<file path="src/rtl/serial_mag_cmp_pkg.sv">
// Shared types for the digit-serial magnitude comparator: FSM state encoding,
// one-hot verdict constants and the MSB-first verdict merge rule.
package serial_mag_cmp_pkg;

    typedef enum logic [1:0] {
        ST_IDLE = 2'd0,
        ST_SCAN = 2'd1,
        ST_DONE = 2'd2
    } state_t;

    // One-hot {gt, eq, lt}; all-zero only exists as the post-reset output value.
    typedef logic [2:0] verdict_t;

    localparam verdict_t VERDICT_GT   = 3'b100;
    localparam verdict_t VERDICT_EQ   = 3'b010;
    localparam verdict_t VERDICT_LT   = 3'b001;
    localparam verdict_t VERDICT_NONE = 3'b000;

    // The first unequal digit (MSB first) decides; later digits only matter while still equal.
    function automatic verdict_t merge_verdict(input verdict_t running, input verdict_t digit);
        return (running == VERDICT_EQ) ? digit : running;
    endfunction

endpackage

</file>
<file path="src/rtl/serial_mag_cmp_if.sv">
// Handshake and result bundle between a digit source (master) and the comparator (slave).
interface serial_mag_cmp_if;

    logic       start;
    logic       digitValid;
    logic [1:0] inA;
    logic [1:0] inB;
    logic       busy;
    logic       done;
    logic       outGT;
    logic       outEQ;
    logic       outLT;

    modport master (
        output start, digitValid, inA, inB,
        input  busy, done, outGT, outEQ, outLT
    );

    modport slave (
        input  start, digitValid, inA, inB,
        output busy, done, outGT, outEQ, outLT
    );

endinterface

</file>
<file path="src/rtl/serial_mag_cmp_digit_cmp2.sv">
// Combinational compare of one 2-bit digit pair, producing a one-hot GT/EQ/LT verdict.
module digit_cmp2
    import serial_mag_cmp_pkg::*;
(
    input  logic [1:0] a,
    input  logic [1:0] b,
    output verdict_t   res
);

    always_comb begin
        if (a > b) begin
            res = VERDICT_GT;
        end else if (a < b) begin
            res = VERDICT_LT;
        end else begin
            res = VERDICT_EQ;
        end
    end

endmodule

</file>
<file path="src/rtl/serial_mag_cmp.sv">
// Digit-serial magnitude comparator: consumes NUM_DIGITS 2-bit digit pairs MSB first
// and registers one GT/EQ/LT verdict per operand pair, flagged by a one-cycle done.
module serial_mag_cmp
    import serial_mag_cmp_pkg::*;
#(
    parameter int NUM_DIGITS = 4
)
(
    input  logic             clk,
    input  logic             reset,
    serial_mag_cmp_if.slave  bus
);

    localparam int CNT_W = $clog2(NUM_DIGITS);
    localparam logic [CNT_W-1:0] LAST_DIGIT = CNT_W'(NUM_DIGITS - 1);

    state_t           state_q, state_d;
    logic [CNT_W-1:0] cnt_q, cnt_d;
    verdict_t         run_q, run_d;
    verdict_t         out_q, out_d;
    verdict_t         digit_res;
    verdict_t         merged;

    digit_cmp2 u_digit_cmp2 (
        .a   (bus.inA),
        .b   (bus.inB),
        .res (digit_res)
    );

    assign merged = merge_verdict(run_q, digit_res);

    // NOTE: every signal assigned in this block gets a default first, so no path can leave
    // it unassigned and infer a latch.
    always_comb begin
        state_d = state_q;
        cnt_d   = cnt_q;
        run_d   = run_q;
        out_d   = out_q;

        unique case (state_q)
            ST_IDLE: begin
                if (bus.start) begin
                    state_d = ST_SCAN;
                    cnt_d   = '0;
                    run_d   = VERDICT_EQ;
                end
            end

            ST_SCAN: begin
                // Gap cycles (digitValid low) leave everything untouched.
                if (bus.digitValid) begin
                    run_d = merged;
                    cnt_d = cnt_q + CNT_W'(1);
                    if (cnt_q == LAST_DIGIT) begin
                        state_d = ST_DONE;
                        out_d   = merged;
                    end
                end
            end

            ST_DONE: begin
                state_d = ST_IDLE;
            end

            default: begin
                state_d = ST_IDLE;
            end
        endcase
    end

    // NOTE: sequential state uses non-blocking assignments so every flop samples
    // pre-edge values regardless of statement order.
    always_ff @(posedge clk) begin
        if (reset) begin
            state_q <= ST_IDLE;
            cnt_q   <= '0;
            run_q   <= VERDICT_EQ;
            out_q   <= VERDICT_NONE;
        end else begin
            state_q <= state_d;
            cnt_q   <= cnt_d;
            run_q   <= run_d;
            out_q   <= out_d;
        end
    end

    // Status decodes straight from the state register, so they are glitch-free.
    assign bus.busy  = (state_q == ST_SCAN);
    assign bus.done  = (state_q == ST_DONE);
    assign bus.outGT = out_q[2];
    assign bus.outEQ = out_q[1];
    assign bus.outLT = out_q[0];

endmodule

</file>
<file path="src/flat_wrapper.sv">
// flat-port wrapper written by rule: the top's interface ports become plain ports
module serial_mag_cmp_flat import serial_mag_cmp_pkg::*;
#(
    parameter int NUM_DIGITS = 4
)
  (clk, reset, bus_start, bus_digitValid, bus_inA, bus_inB, bus_busy, bus_done, bus_outGT, bus_outEQ, bus_outLT);
  serial_mag_cmp_if bus_i ();
  input  logic clk;
  input  logic reset;
  input wire logic [$bits(bus_i.start)-1:0] bus_start;
  input wire logic [$bits(bus_i.digitValid)-1:0] bus_digitValid;
  input wire logic [$bits(bus_i.inA)-1:0] bus_inA;
  input wire logic [$bits(bus_i.inB)-1:0] bus_inB;
  output wire logic [$bits(bus_i.busy)-1:0] bus_busy;
  output wire logic [$bits(bus_i.done)-1:0] bus_done;
  output wire logic [$bits(bus_i.outGT)-1:0] bus_outGT;
  output wire logic [$bits(bus_i.outEQ)-1:0] bus_outEQ;
  output wire logic [$bits(bus_i.outLT)-1:0] bus_outLT;
  assign bus_i.start = bus_start;
  assign bus_i.digitValid = bus_digitValid;
  assign bus_i.inA = bus_inA;
  assign bus_i.inB = bus_inB;
  assign bus_busy = bus_i.busy;
  assign bus_done = bus_i.done;
  assign bus_outGT = bus_i.outGT;
  assign bus_outEQ = bus_i.outEQ;
  assign bus_outLT = bus_i.outLT;
  serial_mag_cmp #(.NUM_DIGITS(NUM_DIGITS)) u_core (.clk(clk), .reset(reset), .bus(bus_i));
endmodule
</file>
<file path="config.mk">
export PLATFORM = ihp-sg13g2
export DESIGN_NAME = serial_mag_cmp_flat
export DESIGN_NICKNAME = d
export VERILOG_FILES = /design/src/rtl/serial_mag_cmp_pkg.sv /design/src/rtl/serial_mag_cmp_if.sv /design/src/rtl/serial_mag_cmp_digit_cmp2.sv /design/src/rtl/serial_mag_cmp.sv /design/src/flat_wrapper.sv
export SDC_FILE = /design/constraint.sdc
export NUM_CORES = 1
export LEC_CHECK = 0
export ABC_AREA = 0
export ABC_CLOCK_PERIOD_IN_PS = 1000
export BUFFER_PORTS_ARGS = -buffer_cell sg13g2_buf_2
export CELL_PAD_IN_SITES_DETAIL_PLACEMENT = 0
export CELL_PAD_IN_SITES_GLOBAL_PLACEMENT = 1
export CORE_AREA = 25 25 88 91
export CTS_CLUSTER_SIZE = 8
export DETAILED_ROUTE_END_ITERATION = 10
export DIE_AREA = 0 0 113 116
export GPL_TIMING_DRIVEN = 0
export PLACE_DENSITY = 0.52
export SLEW_MARGIN = 20
export SYNTH_ARGS = -nofsm -noshare
export SYNTH_HDL_FRONTEND = slang
export SYNTH_SLANG_ARGS = --single-unit
export TNS_END_PERCENT = 100
</file>
<file path="constraint.sdc">
create_clock -name clk -period 1 [get_ports clk]
set_clock_uncertainty 0.1 [all_clocks]
set_input_delay 0.2 -clock clk [delete_from_list [all_inputs] [get_ports clk]]
set_output_delay 0.2 -clock clk [all_outputs]
set_load 0.1 [all_outputs]
</file>
After elaboration in Yosys (flattened, before gate mapping)
Index checks and enable logic that the tools add are counted.
{"block": "totals", "ff_bits": 10, "inputBits": 8, "elab_cells": 32}
{"block": "op_classes", "addsub": 1, "order_cmp": 2, "n_eq_ne": 7, "n_mux": 13, "reduce_logical": 5}
{"operator": "$mux 2", "n": 6}
{"operator": "$mux 3", "n": 4}
{"operator": "$reduce_and 3->1", "n": 3}
{"operator": "$pmux 2 s2", "n": 2}
{"operator": "$pmux 3 s2", "n": 1}
{"operator": "$eq 2x2->1 const B", "n": 2}
{"operator": "$ne 2x2->1 const B", "n": 2}
{"operator": "$eq 3x2->1 const B", "n": 1}
{"operator": "$add 2x1->2 const B", "n": 1}
{"operator": "$eq 2x1->1 const B", "n": 1}
{"operator": "$gt 2x2->1", "n": 1}
{"operator": "$logic_not 2->1", "n": 1}
{"operator": "$lt 2x2->1", "n": 1}
{"operator": "$ne 2x1->1 const B", "n": 1}
{"operator": "$reduce_bool 2->1", "n": 1}

Longest topological paths before layout
Gate-level depths: netlist (run 1).
{"block": "logic_depth", "ltp_word": 6, "ltp_mapped": 4, "mapped_depth_nobuf": 4}

By module
A second synthesis (run 1) with hierarchy kept.
{"block": "unflattened", "hier_cells": 67, "hier_area_um2": 1059.6}
{"module": "serial_mag_cmp", "n_inst": 1, "cells_each": 58, "area_each_um2": 954.3, "seq_area_each_um2": 489.9}
{"module": "digit_cmp2", "n_inst": 1, "cells_each": 9, "area_each_um2": 105.2, "seq_area_each_um2": 0.0}

Worst setup path after synthesis (run 1)
Ideal clock, no wire load.
{"block": "synth_timing", "path_kind": "register -> register", "from": "reg u_core.state_q[0]", "to": "reg u_core.out_q[2]", "t_arrival_ps": 1229, "path_slack_ps": -456, "stages_incl_launch_ff": 5, "path_buffers": 0, "synth_period_minus_slack_ps": 1456, "path_cell_list": "dfrbpq_1 -> nor2b_2 -> nand4_1 -> or3_1 -> o21ai_1"}
{"block": "synth_via", "elab_chain_cells": 2}
{"item": "start: declaration", "line_no": "serial_mag_cmp.sv:17", "text": "state_t state_q, state_d;"}
{"item": "start signal: assignment", "line_no": "serial_mag_cmp.sv:80", "text": "state_q <= state_d;"}
{"item": "$eq 2x1->1"}
{"item": "via bus_busy", "line_no": "flat_wrapper.sv:14", "text": "output wire logic [$bits(bus_i.busy)-1:0] bus_busy;"}
{"item": "$reduce_and 3->1 (no line)"}
{"item": "end signal: assignment", "line_no": "serial_mag_cmp.sv:83", "text": "out_q <= out_d;"}
{"item": "end: declaration", "line_no": "serial_mag_cmp.sv:20", "text": "verdict_t out_q, out_d;"}
The timed path passes the listed nets, and every way through them passes these cells.
A chain may end at the register's enable or synchronous reset.

Worst setup path in the final report (run 1)
{"block": "layout_timing", "from": "reg u_core.state_q[0]", "to": "reg u_core.out_q[2]"}
{"block": "layout_via", "elab_chain_cells": 2}
{"item": "$eq 2x1->1", "line_no": "serial_mag_cmp.sv:40", "text": "unique case (state_q)"}
{"item": "$reduce_and 3->1 (no line)"}
No other way between the ends.

==> reports/summary.log, run 1 <==
INFO  min_path       min-delay-path-class=input port to flop
INFO  final_layout   antenna_cells=0
INFO  place          dp.final_hpwl=1.571mm
INFO  synthesis      synthMuxAreaShare=3.630%
INFO  synthesis      synth_compound_gate_area_share=12.33%
INFO  floorplan      start_util=24.93%
INFO  critical_path  setup.worst_path.start_class=flop
INFO  route          route.antenna.remaining_nets=0
INFO  clock_tree     cts-buffers-inserted=3
INFO  pwr            totalPowerFinal=795.6uW
INFO  clock_tree     clk_transition_reported_paths=0.07ns
INFO  global_route   total_routing_usage_gr=2.192%
INFO  synthesis      synthesis.area=999.7um2
INFO  min_path       hp-start=reset
INFO  synthesis      synth_cells=63
INFO  global_route   grt_first_pass_wirelength=3.096mm
INFO  global_route   number_of_antenna_violations_at_the_first_check_in_global_routing=0
INFO  route          route.vias.total=492
INFO  synthesis      ys_warn_count=1
INFO  run            max_cap_violation_count=0
INFO  place          routabilityCongestion=0.4901
INFO  route          routed_wl=1.997mm
INFO  route          drt_first_pass_iters=4
INFO  final_layout   multi_input_comb_area=497.1um2
INFO  floorplan      fp.dieW=113um
INFO  floorplan      die_area=13110um2
INFO  place          pre_cts_ws=-0.2196ns
INFO  min_path       hold-path-endpoint=u_core.out_q[0]
INFO  final_layout   area.growth.synth_to_final=33.21%
INFO  route          first_iter_violations=14
INFO  critical_path  critical_path_peak_fanout=6
INFO  critical_path  rr_endpoint=u_core.out_q[2]
INFO  synthesis      yosys_register_bits=10
INFO  floorplan      core_area=4010um2
INFO  critical_path  timing.setup.critical_path_class=flop to flop
INFO  sta            fanout_violations=0
INFO  sta            max_slew.worst_pin.slew=0.2141ns
INFO  critical_path  setup_slack_on_the_worst_flop_to_flop_path=0.004ns
INFO  global_route   maximum_number_of_pins_on_one_net_before_global_route_repair=9
INFO  critical_path  launching_point_of_the_worst_reg2reg_path=u_core.state_q[0]
INFO  critical_path  critPathArrivalTime=0.93ns
INFO  global_route   globalRouteOverflowTotal=0
INFO  sta            worst_slack=0.004140ns
INFO  sta            final.period_utilization=99.59%
INFO  critical_path  endpoint_kind=flop
INFO  sta            report.final.hold_viol_count=0
INFO  clock_tree     cts-root-buf=sg13g2_buf_2
INFO  sta            max_clock_freq=1004MHz
INFO  synthesis      synth-simple-area-share=31.95%
INFO  route          route.detailed.wl_per_inst=20.80um
INFO  final_layout   nets=105
INFO  final_layout   post_route_cells_drive_above_1_share=23.96%
INFO  synthesis      yosysSeqAreaShare=49.01%
INFO  floorplan      die_h=116um
INFO  clock_tree     tritoncts=built
INFO  floorplan      standard_cell_rows=17
INFO  min_path       whs_path_cells=4
INFO  place          placement.io_buffers=12
INFO  synthesis      syn_area_per_cell=15.87um2
INFO  pwr            total_leakage_power=169.9nW
INFO  clock_tree     ctsHtreeMaxLevel=1
INFO  sta            rsz0062_at_grt=yes
INFO  sta            maxSlewHeadroom=91.46%
INFO  synthesis      post_synth_num_cell_types=19
INFO  final_layout   num-fill-cells=280
INFO  critical_path  ff2ff_path_depth=5
INFO  clock_tree     clkSinkCount=10
INFO  clock_tree     clock_latency=0.16ns
INFO  synthesis      synth_comb_area_leader=simple AND/OR/NAND/NOR gates
INFO  floorplan      ios=13
INFO  clock_tree     clk_path_buf_depth=2
INFO  critical_path  crit_required=0.93ns
INFO  final_layout   register_area=493.5um2
INFO  sta            setup_viol_count_final=0
INFO  place          dpl.cell_count=85
INFO  pwr            power_per_cell_area=597.4nW/um2
INFO  route          dr_drc_count=0
INFO  pwr            ir_worst_vdd=2.426mV
INFO  sta            finalWorstPathRequiredPeriod=0.9959ns
INFO  final_layout   final-instance-count-excl-fill=96
INFO  global_route   vias_in_the_first_global_route=508
INFO  status         outcome=complete, no violations
INFO  synthesis      synth-xor-area-share=0%
INFO  route          post_drt_via_cell_ratio=5.125
INFO  floorplan      tap_cells=0
INFO  sta            final-max-slew-violation-count=0
-- metrics by stage --
step	hold slack [ns]	util, %	instance area [um2]	setup TNS (ns)
after detailed placement	0.1946	29.50	1183	-0.5867
after global routing	0.1650	33.21	1332	-0.08469
final	0.1659	33.21	1332	0
after CTS	0.1646	31.86	1277	0
after floorplan	0.2042	-	1067	-1.628
after global placement	0.1937	29.32	1176	-0.6719
-- logic make-up after synthesis --
family / after synthesis
flip-flops: 10
AND/OR/NAND/NOR: 33
multiplexers: 2
other: 1
buffers and inverters: 4
AO/OA/AOI/OAI: 13
-- worst max-delay path: stages (launching register included) --
cell	delay, ns
sg13g2_dfrbpq_2	0.22
sg13g2_nor2b_2	0.12
sg13g2_nand4_1	0.10
sg13g2_buf_4	0.11
sg13g2_or3_1	0.15
sg13g2_o21ai_1	0.07
-- routing by layer --
layer / global-route usage (%) / wire length, um / up-vias
Metal1: - / - / 285
Metal2: 5.169 / 1093 / 207
Metal3: 3.723 / 904 / 0
Metal4: 0 / 0 / 0
Metal5: 0 / 0 / -
-- cell usage after synthesis --
cell | count | area (um2)
sg13g2_nand4_1 | 2 | 21.77
sg13g2_inv_1 | 3 | 16.33
sg13g2_dfrbpq_1 | 10 | 489.9
sg13g2_buf_1 | 1 | 7.258
sg13g2_nor2b_2 | 1 | 12.70
sg13g2_or2_1 | 1 | 9.072
sg13g2_and4_1 | 1 | 14.52
sg13g2_nand2_1 | 3 | 21.77
sg13g2_tiehi | 1 | 7.258
sg13g2_nor2_1 | 7 | 50.80
sg13g2_a22oi_1 | 3 | 32.55
sg13g2_o21ai_1 | 4 | 36.29
sg13g2_nor3_1 | 4 | 36.29
sg13g2_or3_1 | 2 | 25.40
sg13g2_nand3b_1 | 5 | 63.50
sg13g2_nand2b_1 | 6 | 54.43
sg13g2_mux2_1 | 2 | 36.29
sg13g2_a21oi_1 | 6 | 54.43
sg13g2_and2_1 | 1 | 9.072
-- power breakdown --
group	total, mW	internal [mW]	switching, mW
registers	0.550	0.543	0.00648
clock network	0.157	0.0709	0.0864
logic	0.0882	0.0401	0.0480
-- area by class of cell --
cell class	instances	share of cell area [%]
buffer	1	0.5450
clock buffer	4	2.589
multi-input combinational	48	37.33
timing repair buffer	20	15.80
inverter	3	1.226
tie	10	5.450
sequential	10	37.06
-- sequential cells by signal, indices dropped and copies added, names as in the netlist --
register,count
u_core.run_q,3
u_core.out_q,3
u_core.cnt_q,2
u_core.state_q,2
-- cells in the final DEF (no fill, tap or decap), types with 2 or more instances in the layout --
cell | synthesis | final
sg13g2_a21oi_1 | 6 | 6
sg13g2_a22oi_1 | 3 | 3
sg13g2_buf_1 | 1 | 8
sg13g2_buf_2 | 0 | 13
sg13g2_buf_4 | 0 | 2
sg13g2_buf_8 | 0 | 2
sg13g2_dfrbpq_1 | 10 | 8
sg13g2_dfrbpq_2 | 0 | 2
sg13g2_inv_1 | 3 | 3
sg13g2_mux2_1 | 2 | 2
sg13g2_nand2_1 | 3 | 3
sg13g2_nand2b_1 | 6 | 6
sg13g2_nand3b_1 | 5 | 5
sg13g2_nand4_1 | 2 | 2
sg13g2_nor2_1 | 7 | 6
sg13g2_nor3_1 | 4 | 2
sg13g2_nor3_2 | 0 | 2
sg13g2_o21ai_1 | 4 | 4
sg13g2_or3_1 | 2 | 2
sg13g2_tiehi | 1 | 10
-- worst max path at each step --
stage | start | end | slack [ns] | cells past startpoint
after CTS | u_core.state_q[0] | u_core.run_q[1] | 0.0007 | 5
after global routing | u_core.state_q[0] | u_core.out_q[1] | -0.03 | 5
final | u_core.state_q[0] | u_core.out_q[2] | 0.004 | 5
after global placement | u_core.state_q[0] | u_core.out_q[2] | -0.24 | 4
after floorplan | u_core.state_q[0] | u_core.out_q[2] | -0.43 | 4
after detailed placement | u_core.state_q[0] | u_core.out_q[1] | -0.22 | 4
-- what timing repair did --
item                                    4_1_cts  5_1_grt
setup buffers                                 4        3
endpoints found under the setup margin        6        6
pin swaps                                     1        3
hold buffers                                  0        0
gates resized for setup                       4        4
Power figures use the tool's default switching activity.
==> run 2: changes to the inputs <==
- CELL_PAD_IN_SITES_GLOBAL_PLACEMENT: 1 -> 2
- CORE_AREA: 25 25 88 91 -> 18 18 81 84
- DIE_AREA: 0 0 113 116 -> 0 0 99 102
- PLACE_DENSITY: 0.52 -> 0.62
==> run 2 against run 1 <==
Register-to-register slack better by 0.02 ns. Clock-buffer cell count unchanged. Die area shrank 23%. Worst hold slack better by 0.0078 ns. Global-route usage is 0.74 points higher. Sequential cell count unchanged. Total power decreased by 0.85%. Routed wire length down 6.5%. Core utilization is 0.54 points lower. Largest cell class is now registers.
==> reports/summary.log, run 2 (synthesized netlist as in run 1, its figures left out) <==
INFO  status         outcome=complete, no violations
INFO  pwr            power_per_cell_area=602.2nW/um2
INFO  global_route   globalRouteOverflowTotal=0
INFO  min_path       min-delay-path-class=input port to flop
INFO  pwr            total_leakage_power=167.8nW
INFO  final_layout   antenna_cells=0
INFO  sta            final.period_utilization=97.54%
INFO  place          dp.final_hpwl=1.471mm
INFO  floorplan      tap_cells=0
INFO  floorplan      fp.dieW=99um
INFO  final_layout   register_area=493.5um2
INFO  final_layout   nets=105
INFO  sta            max_clock_freq=1025MHz
INFO  route          drt_first_pass_iters=2
INFO  run            max_cap_violation_count=0
INFO  final_layout   most_used_cells_in_the_layout_excluding_fill_and_tap_cells=14 x sg13g2_buf_2, 10 x sg13g2_tiehi, 8 x sg13g2_buf_1, 8 x sg13g2_dfrbpq_1
INFO  sta            finalWorstPathRequiredPeriod=0.9754ns
INFO  final_layout   largest_registers=u_core.out_q: 3 flops, u_core.run_q: 3 flops
INFO  route          route.antenna.remaining_nets=0
INFO  route          route.detailed.wl_per_inst=19.45um
INFO  global_route   total_routing_usage_gr=2.931%
INFO  floorplan      die_h=102um
INFO  clock_tree     tritoncts=built
INFO  floorplan      core_area=4010um2
INFO  place          routabilityCongestion=0.4715
INFO  floorplan      standard_cell_rows=17
INFO  sta            maxSlewHeadroom=91.48%
INFO  clock_tree     cts-buffers-inserted=3
INFO  sta            rsz0062_at_grt=yes
INFO  route          routed_wl=1.867mm
INFO  critical_path  timing.setup.critical_path_class=flop to flop
INFO  clock_tree     ctsHtreeMaxLevel=1
INFO  route          wl_metal2=1.053mm
INFO  route          route.vias.total=482
INFO  route          dr_drc_count=0
INFO  final_layout   post_route_cells_drive_above_1_share=22.92%
INFO  final_layout   fin_area=1310um2
INFO  place          placement.io_buffers=12
INFO  floorplan      ios=13
INFO  final_layout   multi_input_comb_area=489.9um2
INFO  floorplan      start_util=24.93%
INFO  clock_tree     clk_transition_reported_paths=0.06ns
INFO  min_path       whs_path_cells=4
INFO  place          placedInstanceArea=1183um2
INFO  critical_path  crit_required=0.94ns
INFO  global_route   grt_first_pass_wirelength=3.204mm
INFO  route          first_iter_violations=40
INFO  global_route   number_of_antenna_violations_at_the_first_check_in_global_routing=0
INFO  final_layout   area.growth.synth_to_final=31.03%
INFO  critical_path  setup.worst_path.start_class=flop
INFO  global_route   maximum_number_of_pins_on_one_net_before_global_route_repair=9
INFO  critical_path  critPathArrivalTime=0.91ns
INFO  sta            final-max-slew-violation-count=0
INFO  clock_tree     cts-root-buf=sg13g2_buf_2
INFO  final_layout   mostFrequentLayoutCell=sg13g2_buf_2
INFO  pwr            ir_worst_vdd=1.891mV
INFO  final_layout   finalCoreUtilization=32.67%
INFO  route          metal3_length=807um
INFO  route          post_drt_via_cell_ratio=5.021
INFO  clock_tree     clkSinkCount=10
INFO  sta            fanout_violations=0
INFO  global_route   vias_in_the_first_global_route=537
INFO  sta            max_slew.worst_pin.slew=0.2135ns
INFO  sta            report.final.hold_viol_count=0
INFO  clock_tree     clk_path_buf_depth=2
INFO  sta            setup_viol_count_final=0
INFO  route          wl_metal4=7um
INFO  critical_path  endpoint_kind=flop
INFO  critical_path  critical_path_peak_fanout=5
INFO  floorplan      die_area=10100um2
INFO  critical_path  ff2ff_path_depth=5
INFO  clock_tree     clock_latency=0.16ns
INFO  final_layout   num-fill-cells=307
==> run 2: cell types whose count changed in the layout (fill, tap and decap cells not counted) <==
cell and change:
sg13g2_buf_2 +1, sg13g2_nor3_1 +1, sg13g2_buf_8 -1, sg13g2_nor3_2 -1
==> run 2: critical path, cell delays in order, from the launching register on <==
cell and delay [ns]:
sg13g2_dfrbpq_2 0.20, sg13g2_nor2b_2 0.12, sg13g2_nand4_1 0.10, sg13g2_buf_4 0.11
sg13g2_or3_1 0.14, sg13g2_o21ai_1 0.08
==> run 2: layout make-up <==
type,instances,share of cell area [%]
clock buffer,4,2.632
inverter,3,1.247
multi-input combinational,48,37.40
timing repair buffer,20,14.96
sequential,10,37.67
tie,10,5.540
buffer,1,0.5540
==> run 2: worst paths after layout <==
check	slack [ns]	endpoint	startpoint
max	0.02	u_core.out_q[2]	u_core.state_q[0]
min reg2reg	0.21	u_core.out_q[0]	u_core.out_q[0]
min	0.17	u_core.out_q[0]	reset
max reg2reg	0.02	u_core.out_q[2]	u_core.state_q[0]
==> run 2: metrics by stage <==
step	total power [mW]	TNS [ns]	std cells	setup WS, ns	hold slack, ns
4_1_cts	0.7957	0	93	0.002437	0.1676
2_1_floorplan	0.6115	-1.628	72	-0.4263	0.2042
6_report	0.7888	0	96	0.02463	0.1737
3_5_place_dp	0.6363	-0.5777	85	-0.2144	0.1932
3_3_place_gp	0.6373	-0.8075	84	-0.2674	0.1903
5_1_grt	0.8262	-0.07650	96	-0.04145	0.1793
==> run 2: metal layers <==
layer,vias up,GRT usage [%],share of wire [%]
Metal1,284,-,-
Metal3,2,4.385,43
Metal5,-,0,0
Metal2,196,7.663,56
Metal4,0,0,0.37
==> run 2: where the power goes <==
group	internal, mW	switching [mW]
Clock	0.0708	0.0826
Sequential	0.544	0.00510
Combinational	0.0378	0.0482
==> run 2: timing repair <==
action                     4_1_cts  5_1_grt
setup buffers                    4        3
setup endpoints to repair        6        7
gates resized for setup          4        2
pin swaps                        1        3
hold buffers                     0        0
